<file path="src/rtl/mc_sequencer.sv">
// Multi-cycle processor control sequencer: Moore FSM stepping each instruction
// through fetch, decode, execute, memory and writeback, driving datapath enables and selects.
//
// state    | meaning
// ---------+-----------------------------------------------
// FETCH    | read instruction at PC, PC+4 on mem_ready
// DECODE   | read registers, compute branch target
// MEMADR   | compute load/store address
// MEMREAD  | load data from memory, wait for mem_ready
// MEMWB    | write loaded data to register file
// MEMWRITE | store data to memory, retire on mem_ready
// EXECR    | register-register ALU operation
// ALUWB    | write ALU result to register file
// EXECI    | register-immediate ALU operation
// JAL      | PC <= target, ALU forms return address
// BRANCH   | compare, PC <= target when taken
// ERROR    | unsupported opcode, hold until reset
module mc_sequencer (
  input  logic       clk,
  input  logic       reset,
  input  logic [6:0] op,
  input  logic       mem_ready,
  input  logic       branch_taken,
  output logic       PCWrite,
  output logic       IRWrite,
  output logic       RegWrite,
  output logic       MemRead,
  output logic       MemWrite,
  output logic       AdrSrc,
  output logic [1:0] ResultSrc,
  output logic [1:0] ALUSrcA,
  output logic [1:0] ALUSrcB,
  output logic [1:0] ALUOp,
  output logic       instr_done,
  output logic       illegal,
  output logic [3:0] state
);

  localparam logic [6:0] OP_LW  = 7'b0000011;
  localparam logic [6:0] OP_SW  = 7'b0100011;
  localparam logic [6:0] OP_R   = 7'b0110011;
  localparam logic [6:0] OP_I   = 7'b0010011;
  localparam logic [6:0] OP_JAL = 7'b1101111;
  localparam logic [6:0] OP_BR  = 7'b1100011;

  typedef enum logic [3:0] {
    S_FETCH    = 4'd0,
    S_DECODE   = 4'd1,
    S_MEMADR   = 4'd2,
    S_MEMREAD  = 4'd3,
    S_MEMWB    = 4'd4,
    S_MEMWRITE = 4'd5,
    S_EXECR    = 4'd6,
    S_ALUWB    = 4'd7,
    S_EXECI    = 4'd8,
    S_JAL      = 4'd9,
    S_BRANCH   = 4'd10,
    S_ERROR    = 4'd11
  } state_t;

  state_t state_q, state_d;

  always_ff @(posedge clk) begin
    if (reset) state_q <= S_FETCH;
    else       state_q <= state_d;
  end

  assign state = state_q;

  always_comb begin
    state_d    = state_q;
    PCWrite    = 1'b0;
    IRWrite    = 1'b0;
    RegWrite   = 1'b0;
    MemRead    = 1'b0;
    MemWrite   = 1'b0;
    AdrSrc     = 1'b0;
    ResultSrc  = 2'b00;
    ALUSrcA    = 2'b00;
    ALUSrcB    = 2'b00;
    ALUOp      = 2'b00;
    instr_done = 1'b0;
    illegal    = 1'b0;
    case (state_q)
      S_FETCH: begin
        MemRead   = 1'b1;
        ALUSrcB   = 2'b10;
        ResultSrc = 2'b10;
        IRWrite   = mem_ready;
        PCWrite   = mem_ready;
        if (mem_ready) state_d = S_DECODE;
      end
      S_DECODE: begin
        ALUSrcA = 2'b01;
        ALUSrcB = 2'b01;
        case (op)
          OP_LW, OP_SW: state_d = S_MEMADR;
          OP_R:         state_d = S_EXECR;
          OP_I:         state_d = S_EXECI;
          OP_JAL:       state_d = S_JAL;
          OP_BR:        state_d = S_BRANCH;
          default:      state_d = S_ERROR;
        endcase
      end
      S_MEMADR: begin
        ALUSrcA = 2'b10;
        ALUSrcB = 2'b01;
        state_d = (op == OP_LW) ? S_MEMREAD : S_MEMWRITE;
      end
      S_MEMREAD: begin
        MemRead = 1'b1;
        AdrSrc  = 1'b1;
        if (mem_ready) state_d = S_MEMWB;
      end
      S_MEMWB: begin
        ResultSrc  = 2'b01;
        RegWrite   = 1'b1;
        instr_done = 1'b1;
        state_d    = S_FETCH;
      end
      S_MEMWRITE: begin
        MemWrite   = 1'b1;
        AdrSrc     = 1'b1;
        instr_done = mem_ready;
        if (mem_ready) state_d = S_FETCH;
      end
      S_EXECR: begin
        ALUSrcA = 2'b10;
        ALUOp   = 2'b10;
        state_d = S_ALUWB;
      end
      S_EXECI: begin
        ALUSrcA = 2'b10;
        ALUSrcB = 2'b01;
        ALUOp   = 2'b10;
        state_d = S_ALUWB;
      end
      S_ALUWB: begin
        RegWrite   = 1'b1;
        instr_done = 1'b1;
        state_d    = S_FETCH;
      end
      S_JAL: begin
        ALUSrcA = 2'b01;
        ALUSrcB = 2'b10;
        PCWrite = 1'b1;
        state_d = S_ALUWB;
      end
      S_BRANCH: begin
        ALUSrcA    = 2'b10;
        ALUOp      = 2'b01;
        PCWrite    = branch_taken;
        instr_done = 1'b1;
        state_d    = S_FETCH;
      end
      S_ERROR: illegal = 1'b1;
      default: state_d = S_ERROR;
    endcase
    // Reset abandons the instruction in flight: no architectural writes, no retire pulse.
    if (reset) begin
      PCWrite    = 1'b0;
      IRWrite    = 1'b0;
      RegWrite   = 1'b0;
      MemWrite   = 1'b0;
      instr_done = 1'b0;
    end
  end

endmodule

</file>
<file path="config.mk">
export PLATFORM = asap7
export DESIGN_NAME = mc_sequencer
export DESIGN_NICKNAME = d
export VERILOG_FILES = /design/src/rtl/mc_sequencer.sv
export SDC_FILE = /design/constraint.sdc
export NUM_CORES = 1
export LEC_CHECK = 0
export BUFFER_PORTS_ARGS = -buffer_cell BUFx4_ASAP7_75t_R
export CAP_MARGIN = 20
export CORE_MARGIN = 1
export CORE_UTILIZATION = 44
export CORNER = TC
export DETAILED_ROUTE_END_ITERATION = 8
export PLACE_DENSITY = 0.77
export SYNTH_ARGS = -nofsm -noshare
export SYNTH_HDL_FRONTEND = slang
export SYNTH_SLANG_ARGS = --single-unit
</file>
<file path="constraint.sdc">
# times in ps, capacitances in fF
create_clock -name clk -period 210 [get_ports clk]
set_clock_uncertainty 10 [all_clocks]
set_input_delay 0 -clock clk [delete_from_list [all_inputs] [get_ports clk]]
set_output_delay 0 -clock clk [all_outputs]
set_load 0.5 [all_outputs]
</file>
==> results.txt, run 1 <==
----------------------------------------------------
[STA]
  Highest attainable clock frequency ... slightly below 4000 MHz
  Final number of setup-violating endpoints ... 20
  RSZ-0062 raised after global routing ... yes
  Final worst-path cycle share ... 122%
  Time the worst path needs with I/O delays and setup ... approximately 260 ps
  Slew at the pin closest to its max-slew limit ... around 47 ps
  Total negative setup slack ... -613 ps
  Number of pins exceeding their max-slew limit in the final report ... 0
  Final count of hold timing violations ... 0
  Fin worst setup slack ... -46.7 ps
  Max_slew headroom ... between 80 and 90%

[Power]
  Int Power ... roughly 0.43 mW
  Sequential power share ... under 10%
  Share of total power consumed by net switching ... a little under two fifths
  Comb pwr share ... roughly nine tenths
  Power Density ... ~36000 mW/mm2
  Part of the total power dissipated in the clock network ... approximately 3.7%
  Worst vdd ir ... 16.3 mV
  Net switching power ... roughly 0.26 mW
  Total power ... roughly 0.7 mW
  Leakage power ... about 22 nW

[Finish]
  Largest register FFs ... 4
  Commonest cells after routing, fill and taps aside ... BUFx3_ASAP7_75t_R (34), BUFx6f_ASAP7_75t_R (19), BUFx4_ASAP7_75t_R (18)
  Layout Nets ... about 180
  Area of combinational cells with multiple inputs ... 7.46 um2
  Commonest non-fill, non-tap cell in the layout ... BUFx3_ASAP7_75t_R
  Footprint of the flip-flops and latches ... between 1 and 1.5 um2
  Final standard cell count with taps included and fillers excluded ... 203
  Inserted Diodes ... 0
  Synth-to-layout area growth ... 99.5%
  Number of filler cells placed in the layout ... between 70 and 80
  Fraction of final layout cells sized beyond drive strength 1 ... between 50% and 60%
  Area of all placed cells without fillers ... between 15 and 20 um2

[Setup path]
  Worst Setup End Kind ... register
  Crit-path max cell delay ... 64 ps
  Max Fanout on Critical Path ... 4
  Launch point of the critical path ... state[1]$_SDFFE_PP0P_
  Crit-path slowest cell ... DFFHQNx1_ASAP7_75t_R
  Worst EP arrival ... around 280 ps
  Sort of element at the start of the critical path ... register
  Register-to-Register Setup Slack ... -47 ps
  Required time of the critical path ... between 200 and 250 ps
  Setup Crit Path Kind ... register to register
  Origin of the critical flop-to-flop path ... state[1]$_SDFFE_PP0P_
  Number of cells on the worst reg-to-reg path ... 6
  Endpoint of the lowest-slack register-to-register path ... state[2]$_SDFFE_PP0P_
  Worst Setup EP ... state[2]$_SDFFE_PP0P_
  Crit path cell chain ... BUFx3 -> XOR2x1 -> AO21x1 -> AND3x4 -> OR4x1 -> OA211x2

[Synth]
  Sequential-to-total area share from yosys stat ... around an eighth
  Mapped Cells ... between 90 and 100
  Number of warnings printed during yosys synthesis ... 1
  Distinct cells, synth ... 29
  Syn_area_per_cell ... approximately 0.11 um2
  Synthesized net count ... ~100
  Count of state elements after synthesis ... 4
  Cell area after technology mapping ... around 9.7 um2

[Clock tree]
  Number of H-tree levels ... 1
  TritonCTS clock tree ... built
  Bufs on Longest Clock Path ... 2
  Cell at the root of the clock tree ... BUFx2_ASAP7_75t_R
  Inserted Clock Buffers ... 3
  Clock latency on the worst-skew pair ... between 30 and 40 ps
  Clock tree sinks ... 4
  Clock transition at the registers of the reported paths ... 12 ps

[Route]
  Total iterations of the first detailed-routing run ... 2
  Routed via count divided by cell count ... 6.58
  Antenna Nets Post-Route ... 0
  Total wire length after detailed routing ... 428 um
  DRC viols ... 0
  Via total after detailed routing ... roughly 1300
  DRT iter0 DRCs ... 17
  Routed WL per cell ... between 2 and 2.5 um

[Floorplanning]
  Die Footprint ... ~45 um2
  Top-level I/O count ... 31
  Number of core rows ... 17
  Starting utilization of the core area ... 45.3%
  Floorplan Core Area ... 21.3 um2
  X dimension of the die ... approximately 6.7 um
  Die H ... 6.68 um

[Outcome]
  Failing checks ... negative setup slack
  Outcome ... finished, violations left

[Job]
  Max cap viols ... 0

[Placement]
  Gpl congestion ... 0.523
  Placed instance area ... approximately 16 um2
  Cell count after placement ... between 150 and 200
  Setup slack at placement ... -34.5 ps
  Dpl hpwl ... between 200 and 250 um
  Count of input and output buffers ... 30

[Global routing]
  First-pass GRT wire length ... 526 um
  Total gr overflow ... 0
  Global routing usage summed across all routing layers ... under 10%
  Number of global-route vias before repair ... ~1200
  Maximum number of pins on one net before global-route repair ... 12

[Min path]
  Worst hold path class ... input port to register

----------------------------------------------------
## cell families (layout without fill, tap and decap cells)
logic type             after synthesis  in the layout  synth area share, %
buffers and inverters               18             96                 13.4
flip-flops                           4              4                 12.1
AO/OA/AOI/OAI                       25             25                 30.1
XOR/XNOR                             3              3                 5.14
AND/OR/NAND/NOR                     41             41                 39.3
## cells in the mapped netlist, drive strengths merged
cell type	instances	share of area [%]
OR3	2	1.8
AOI22	2	3.0
AND3	14	13
AO221	1	1.5
OAI22	2	3.0
AOI211	1	1.8
OAI21	3	3.6
AOI221	1	2.1
AND2	2	1.8
INV	10	5.3
DFFHQN	4	12
AND4	9	9.5
NOR2	7	6.3
AO21	9	8.2
AO32	1	1.2
OR4	2	2.1
XNOR2	2	3.3
OA211	2	2.4
NAND2	4	3.6
XOR2	1	1.8
BUF	8	8.2
OR5	1	1.2
OA21	3	3.2
## power by group through the flow
stage / Sequential (mW) / Clock, mW / Combinational, mW
2_1_floorplan: 0.0447 / 0 / 0.268
3_3_place_gp: 0.0528 / 0 / 0.456
3_5_place_dp: 0.0529 / 0 / 0.459
4_1_cts: 0.0498 / 0.0241 / 0.548
5_1_grt: 0.0510 / 0.0269 / 0.628
6_report: 0.0507 / 0.0257 / 0.613
## worst max-delay path, delay by kind of cell, from the launching register on
kind / cells / cell delay [ps]
flip-flops: 1 / 64
XOR/XNOR: 1 / 27
AO/OA/AOI/OAI: 2 / 60
buffers and inverters: 1 / 30
AND/OR/NAND/NOR: 2 / 61
## cell type report
| cell class | count | area share (%) |
|---|---|---|
| well taps | 34 | 5.15 |
| multi-input cells | 69 | 38.8 |
| inverters | 10 | 2.95 |
| flip-flops and latches | 4 | 6.06 |
| repair buffers | 83 | 45.9 |
| clock buffers | 3 | 1.14 |
## metrics by stage
stage / hold WS, ps / utilization (%)
floorplan: -14.3 / -
global placement: 12.0 / 73.1
detailed placement: 12.6 / 73.1
CTS: 8.06 / 84.4
global route: 7.71 / 90.4
finish: 7.77 / 90.4
## metal layers
metal	wire length, um	global-route usage [%]
M2	127	19.7
M3	220	20.4
M4	55	3.21
M5	25	2.99
M6	0	0
M7	0	0
## what timing repair did
item / in CTS / in global routing
hold endpoints to repair: 2 / 0
endpoints found under the setup margin: 21 / 21
hold buffers: 3 / 0
gates resized for setup: 26 / 12
setup buffers: 14 / 11
pin swaps: 12 / 12
cloned: 0 / 0
## how the worst min path moves through the flow
stage,slack (ps),start,to,cells after the start
2_1_floorplan,-14,reset,state[3]$_SDFFE_PP0P_,1
3_3_place_gp,12,reset,state[3]$_SDFFE_PP0P_,2
3_5_place_dp,13,reset,state[3]$_SDFFE_PP0P_,2
4_1_cts,8,reset,state[3]$_SDFFE_PP0P_,4
5_1_grt,8,reset,state[3]$_SDFFE_PP0P_,4
6_report,8,reset,state[3]$_SDFFE_PP0P_,4
(Power assumes the default switching activity.)
==> run 2, diff against run 1 <==
ABC_AREA = 1   (was unset)
CORE_UTILIZATION = 45   (was 44)
SKIP_CTS_REPAIR_TIMING = 1   (was unset)
==> results.txt, run 2 <==
----------------------------------------------------
[Setup path]
  Endpoint of the lowest-slack register-to-register path ... state[2]$_SDFFE_PP0P_
  Kind of cell adding the most delay to the critical path ... flip-flops
  Worst Setup End Kind ... output pin
  Critical path depth in cells ... 8
  Max Fanout on Critical Path ... 5
  Setup Crit Path Kind ... register to output pin
  Crit-path slowest cell ... DFFHQNx2_ASAP7_75t_R
  Crit path cell chain ... BUFx6f -> INVx8 -> NAND2x2 -> NOR2x1 -> NOR2x2 -> INVx2 -> AO21x1 -> BUFx4f
  Origin of the critical flop-to-flop path ... state[1]$_SDFFE_PP0P_
  Worst Setup EP ... ALUSrcA[1]
  Register-to-Register Setup Slack ... -51 ps
  Required time of the critical path ... 200 ps
  Sort of element at the start of the critical path ... register
  Number of cells on the worst reg-to-reg path ... 9
  Crit-path max cell delay ... roughly 65 ps
  Worst EP arrival ... ~250 ps
  Buf/Inv on CP ... 4
  Launch point of the critical path ... state[1]$_SDFFE_PP0P_

[Power]
  Power Density ... around 30000 mW/mm2
  Leakage power ... approximately 22 nW
  Worst vdd ir ... ~14 mV
  Net switching power ... 0.258 mW
  Int Power ... between 0.3 and 0.4 mW
  Sequential power share ... under 10%
  Part of the total power dissipated in the clock network ... under 10%
  Share of total power consumed by net switching ... 44.5%
  Comb pwr share ... approximately 86%

[Placement]
  Count of input and output buffers ... 30
  Cell count after placement ... ~180
  Dpl hpwl ... roughly 230 um
  Gpl congestion ... between 0.4 and 0.5
  Placed instance area ... ~16 um2

[Route]
  Routed via count divided by cell count ... approximately 5.7
  Total wire length after detailed routing ... 351 um
  Wire length on M2 ... approximately 120 um
  Antenna Nets Post-Route ... 0
  DRT iter0 DRCs ... 12
  M3 Routed Length ... 196 um
  M4 layer wire length in the routed design ... slightly above 30 um
  Total iterations of the first detailed-routing run ... 2
  Via total after detailed routing ... between 1000 and 1500
  Routed WL per cell ... approximately 1.7 um
  DRC viols ... 0

[Clock tree]
  Clock tree sinks ... 4
  Number of H-tree levels ... 1
  Clock transition at the registers of the reported paths ... around 14 ps
  TritonCTS clock tree ... built
  Clock latency on the worst-skew pair ... ~37 ps
  Bufs on Longest Clock Path ... 2
  Inserted Clock Buffers ... 3
  Cell at the root of the clock tree ... BUFx2_ASAP7_75t_R

[Synth]
  Biggest area consumer among synthesized cells ... NOR2x1_ASAP7_75t_R
  Most common cell in the netlist ... NOR2x1_ASAP7_75t_R
  Share of the synthesized area in the top cell type ... 20.6%
  Biggest area contributors in the synthesized netlist ... NOR2x1_ASAP7_75t_R (21%), DFFHQNx1_ASAP7_75t_R (11%), AOI21x1_ASAP7_75t_R (9.9%)
  Xor-xnor portion of the synthesized cell area ... 0%
  Synthesized net count ... 108
  Cell area after technology mapping ... 10.6 um2
  Number of warnings printed during yosys synthesis ... 1
  Distinct cells, synth ... 24
  Ranking of synthesized cells by instance count ... NOR2x1_ASAP7_75t_R (25), AOI21x1_ASAP7_75t_R (9), INVx1_ASAP7_75t_R (9), NAND2x1_ASAP7_75t_R (9), OAI21x1_ASAP7_75t_R (7)
  Sequential-to-total area share from yosys stat ... a little over a tenth
  Share of synthesized registers carrying an async set or reset ... 0%
  Share of synthesized cell area in and, or, nand and nor gates ... a little under half
  Most used flip-flop cell after synthesis ... DFFHQNx1_ASAP7_75t_R
  Adder-cell area share of the yosys netlist ... 0%
  Count of state elements after synthesis ... 4
  Fraction of the mapped netlist area in compound gates ... about 29%
  Mapped Cells ... 97
  Syn_area_per_cell ... 0.110 um2
  Main combinational cell family by area after synthesis ... simple AND/OR/NAND/NOR gates

[Floorplanning]
  X dimension of the die ... 6.86 um
  Starting utilization of the core area ... approximately half
  Floorplan Core Area ... 22.1 um2
  Die H ... between 6 and 7 um
  Number of core rows ... 17
  Top-level I/O count ... 31
  Die Footprint ... 47.1 um2

[Finish]
  Commonest non-fill, non-tap cell in the layout ... BUFx3_ASAP7_75t_R
  Inserted Diodes ... 0
  Fraction of final layout cells sized beyond drive strength 1 ... 64.3%
  Number of filler cells placed in the layout ... 83
  Final standard cell count with taps included and fillers excluded ... just over 200
  Largest register FFs ... 4
  Synth-to-layout area growth ... 83.9%
  Layout Nets ... between 150 and 200
  Area of all placed cells without fillers ... ~20 um2
  Commonest cells after routing, fill and taps aside ... BUFx3_ASAP7_75t_R (29), NOR2x1_ASAP7_75t_R (17), BUFx4_ASAP7_75t_R (15)

[STA]
  RSZ-0062 raised after global routing ... yes
  Number of pins exceeding their max-slew limit in the final report ... 0
  Highest attainable clock frequency ... about 3800 MHz
  Final count of hold timing violations ... 0
  Fin worst setup slack ... -53.3 ps
  Time the worst path needs with I/O delays and setup ... 263 ps
  Slew at the pin closest to its max-slew limit ... 56.3 ps
  Final worst-path cycle share ... 125%
  Final number of setup-violating endpoints ... 19
  Minimum hold slack ... about 8.3 ps
  Max_slew headroom ... between 80% and 90%

[Global routing]
  Total gr overflow ... 0
  Number of global-route vias before repair ... just under 1000
  Maximum number of pins on one net before global-route repair ... 7
  Global routing usage summed across all routing layers ... between 7 and 8%
  First-pass GRT wire length ... 431 um

[Min path]
  Worst hold path class ... input port to register

[Outcome]
  Outcome ... finished, violations left
  Failing checks ... negative setup slack

[Job]
  Max cap viols ... 0

----------------------------------------------------
run 2: worst min-delay path by stage:
stage	from	to	slack [ps]	cells after the start
after floorplan	reset	state[3]$_SDFFE_PP0P_	-16	1
after global placement	reset	state[3]$_SDFFE_PP0P_	13	2
after CTS	reset	state[3]$_SDFFE_PP0P_	-21	2
after detailed placement	reset	state[3]$_SDFFE_PP0P_	12	2
after global routing	op[5]	state[1]$_SDFFE_PP0P_	9	4
final	op[6]	state[0]$_SDFFE_PP0P_	8	5
run 2: worst min-delay path: cells and delay by family:
kind                   cells  cell delay [ps]
AND/OR/NAND/NOR            2               24
AO/OA/AOI/OAI              2               21
buffers and inverters      1               24
run 2: cell families after synthesis:
logic type,after synthesis
simple gates,49
compound gates,27
flops,4
buf+inv,17
run 2: cell type report:
type	count	area [um2]	share of cell area, %
multi-input cells	76	8.79	45.0
repair buffers	69	7.22	36.9
flip-flops and latches	4	1.21	6.19
inverters	15	1.05	5.37
well taps	34	0.991	5.07
clock buffers	4	0.292	1.49
run 2: per-stage QoR:
stage	setup slack (ps)	setup TNS, ps	power, mW	util, %
3_3_place_gp	-23.6	-106	0.422	73.8
4_1_cts	-59.4	-601	0.456	75.1
5_1_grt	-59.6	-738	0.598	88.6
3_5_place_dp	-25.2	-132	0.426	73.8
2_1_floorplan	-17.2	-44.6	0.277	-
6_report	-53.3	-627	0.580	88.6
run 2: power groups by stage:
| stage | clock (mW) | sequential (mW) | combinational (mW) |
|---|---|---|---|
| after floorplan | 0 | 0.0582 | 0.219 |
| after global placement | 0 | 0.0576 | 0.364 |
| after detailed placement | 0 | 0.0579 | 0.368 |
| after CTS | 0.0293 | 0.0573 | 0.369 |
| after global routing | 0.0331 | 0.0534 | 0.511 |
| final | 0.0310 | 0.0530 | 0.496 |
run 2: per-layer routing:
layer,vias up,track usage (%),part of all wire [%]
M1,451,-,-
M2,615,13.5,33
M3,81,16.4,56
M4,12,1.63,8.8
M5,0,2.10,2.0
M6,0,0,0
M7,-,0,0
==> run 3, diff against run 2 <==
PLACE_DENSITY = 0.85   (was 0.77)
clock period = 240 ps   (was 210 ps; I/O delays follow)
==> results.txt, run 3 (synthesis results as in run 2) <==
----------------------------------------------------
[Setup path]
  Worst EP arrival ... around 240 ps
  Crit path cell chain ... NAND2x2 -> BUFx3 -> NOR2x2 -> NAND2x2 -> NOR2x1 -> BUFx4f
  Max Fanout on Critical Path ... 4
  Launch point of the critical path ... state[1]$_SDFFE_PP0P_
  Sort of element at the start of the critical path ... register
  Required time of the critical path ... roughly 230 ps
  Crit-path slowest cell ... DFFHQNx2_ASAP7_75t_R
  Origin of the critical flop-to-flop path ... state[1]$_SDFFE_PP0P_
  Setup Crit Path Kind ... register to output pin
  Worst Setup End Kind ... output pin
  Kind of cell adding the most delay to the critical path ... flip-flops
  Crit-path max cell delay ... 84 ps
  Buf/Inv on CP ... 2
  Top cell by count, worst path ... NAND2x2_ASAP7_75t_R

[Finish]
  Layout Nets ... between 150 and 200
  Largest register FFs ... 4
  Area of all placed cells without fillers ... 16.4 um2
  Inserted Diodes ... 0
  Area of combinational cells with multiple inputs ... 8.50 um2
  Number of filler cells placed in the layout ... about 110
  Fraction of final layout cells sized beyond drive strength 1 ... a little over half
  Commonest non-fill, non-tap cell in the layout ... BUFx4_ASAP7_75t_R
  Commonest cells after routing, fill and taps aside ... BUFx4_ASAP7_75t_R (24), NOR2x1_ASAP7_75t_R (21), BUFx3_ASAP7_75t_R (10)
  Footprint of the flip-flops and latches ... 1.21 um2
  Synth-to-layout area growth ... 54.6%

[Min path]
  Worst min-delay path startpoint ... mem_ready
  Worst hold path class ... input port to register

[Clock tree]
  Inserted Clock Buffers ... 3
  TritonCTS clock tree ... built
  Bufs on Longest Clock Path ... 2
  Cell at the root of the clock tree ... BUFx2_ASAP7_75t_R
  Number of H-tree levels ... 1
  Clock latency on the worst-skew pair ... approximately 34 ps
  Clock transition at the registers of the reported paths ... around 9.6 ps
  Clock tree sinks ... 4

[STA]
  Number of pins exceeding their max-slew limit in the final report ... 0
  RSZ-0062 raised after global routing ... yes
  Max_slew headroom ... a little over 80%
  Final number of setup-violating endpoints ... 8
  Final count of hold timing violations ... 0
  Time the worst path needs with I/O delays and setup ... about 250 ps
  Final worst-path cycle share ... 105%
  Slew at the pin closest to its max-slew limit ... approximately 62 ps
  Highest attainable clock frequency ... 3970 MHz
  Fin worst setup slack ... -11.7 ps

[Route]
  Routed WL per cell ... around 1.4 um
  Routed via count divided by cell count ... around 5.6
  Antenna Nets Post-Route ... 0
  DRT iter0 DRCs ... 10
  DRC viols ... 0
  Total iterations of the first detailed-routing run ... 2
  Via total after detailed routing ... a little under 1000
  Total wire length after detailed routing ... between 200 and 300 um

[Floorplanning]
  Die Footprint ... 47.1 um2
  Die H ... slightly below 7 um
  Number of core rows ... 17
  Floorplan Core Area ... around 22 um2
  Top-level I/O count ... 31
  Starting utilization of the core area ... 48.2%
  X dimension of the die ... slightly below 7 um

[Power]
  Comb pwr share ... between 80% and 90%
  Leakage power ... approximately 16 nW
  Share of total power consumed by net switching ... 47.6%
  Int Power ... a little over 0.2 mW
  Sequential power share ... a little over an eighth
  Total power ... 0.392 mW
  Power Density ... between 20000 and 25000 mW/mm2
  Worst vdd ir ... approximately 11 mV
  Part of the total power dissipated in the clock network ... between 5 and 6%
  Net switching power ... 0.186 mW

[Global routing]
  Global routing usage summed across all routing layers ... 6.76%
  First-pass GRT wire length ... 414 um
  Total gr overflow ... 0
  Maximum number of pins on one net before global-route repair ... 8
  Number of global-route vias before repair ... approximately 900

[Placement]
  Dpl hpwl ... around 220 um
  Count of input and output buffers ... 30
  Setup slack at placement ... -2.65 ps
  Placed instance area ... approximately 15 um2
  Gpl congestion ... between 0.4 and 0.5

[Outcome]
  Outcome ... finished, violations left
  Failing checks ... negative setup slack

[Job]
  Max cap viols ... 0

----------------------------------------------------
[run 3: cell types whose count changed in the layout (fill, tap and decap cells not counted), moves of 4 or more]
cell	change
BUFx3_ASAP7_75t_R	-19
BUFx6f_ASAP7_75t_R	-9
NOR2x2_ASAP7_75t_R	-4
BUFx4_ASAP7_75t_R	+9
BUFx4f_ASAP7_75t_R	-6
NOR2x1_ASAP7_75t_R	+4
[run 3: worst paths after layout]
kind                                         endpoint  slack, ps  cells after the start
worst max-delay path                          IRWrite        -12                      6
worst min register to register  state[0]$_SDFFE_PP0P_         87                      4
worst max register to register  state[2]$_SDFFE_PP0P_        -10                      7
worst min-delay path            state[0]$_SDFFE_PP0P_         10                      4
[run 3: tightest hold or removal path, cell delays in order]
cell	delay (ps)
BUFx4_ASAP7_75t_R	21
INVx1_ASAP7_75t_R	12
AOI21x1_ASAP7_75t_R	19
AOI21x1_ASAP7_75t_R	13
[run 3: stage by stage]
stage | TNS (ps) | instances | util [%] | hold slack [ps]
floorplan | 0 | 97 | - | -12.8
global placement | 0 | 165 | 68.0 | 16.5
detailed placement | -2.65 | 165 | 68.0 | 16.8
CTS | -129 | 168 | 69.0 | -19.7
global route | -131 | 176 | 74.5 | 11.3
finish | -76.3 | 176 | 74.5 | 10.3
[run 3: area by class of cell]
class	instances	share of cell area (%)
Sequential cell	4	7.36
Timing Repair Buffer	44	27.2
Multi-Input combinational cell	76	51.7
Inverter	15	6.39
Tap cell	34	6.03
Clock buffer	3	1.33
[run 3: metal layers]
| layer | vias to the layer above | wire (um) | global-route usage, % |
|---|---|---|---|
| M1 | 400 | - | - |
| M2 | 515 | 86 | 13.3 |
| M3 | 63 | 137 | 14.7 |
| M4 | 8 | 25 | 1.63 |
| M5 | 0 | 6 | 2.98 |
| M6 | 0 | 0 | 0 |
| M7 | - | 0 | 0 |
[run 3: power groups by stage]
| stage | sequential, mW | clock (mW) | combinational (mW) |
|---|---|---|---|
| floorplan | 0.0498 | 0 | 0.187 |
| global route | 0.0517 | 0.0207 | 0.335 |
| CTS | 0.0500 | 0.0203 | 0.283 |
| global placement | 0.0500 | 0 | 0.281 |
| finish | 0.0508 | 0.0199 | 0.321 |
| detailed placement | 0.0505 | 0 | 0.283 |
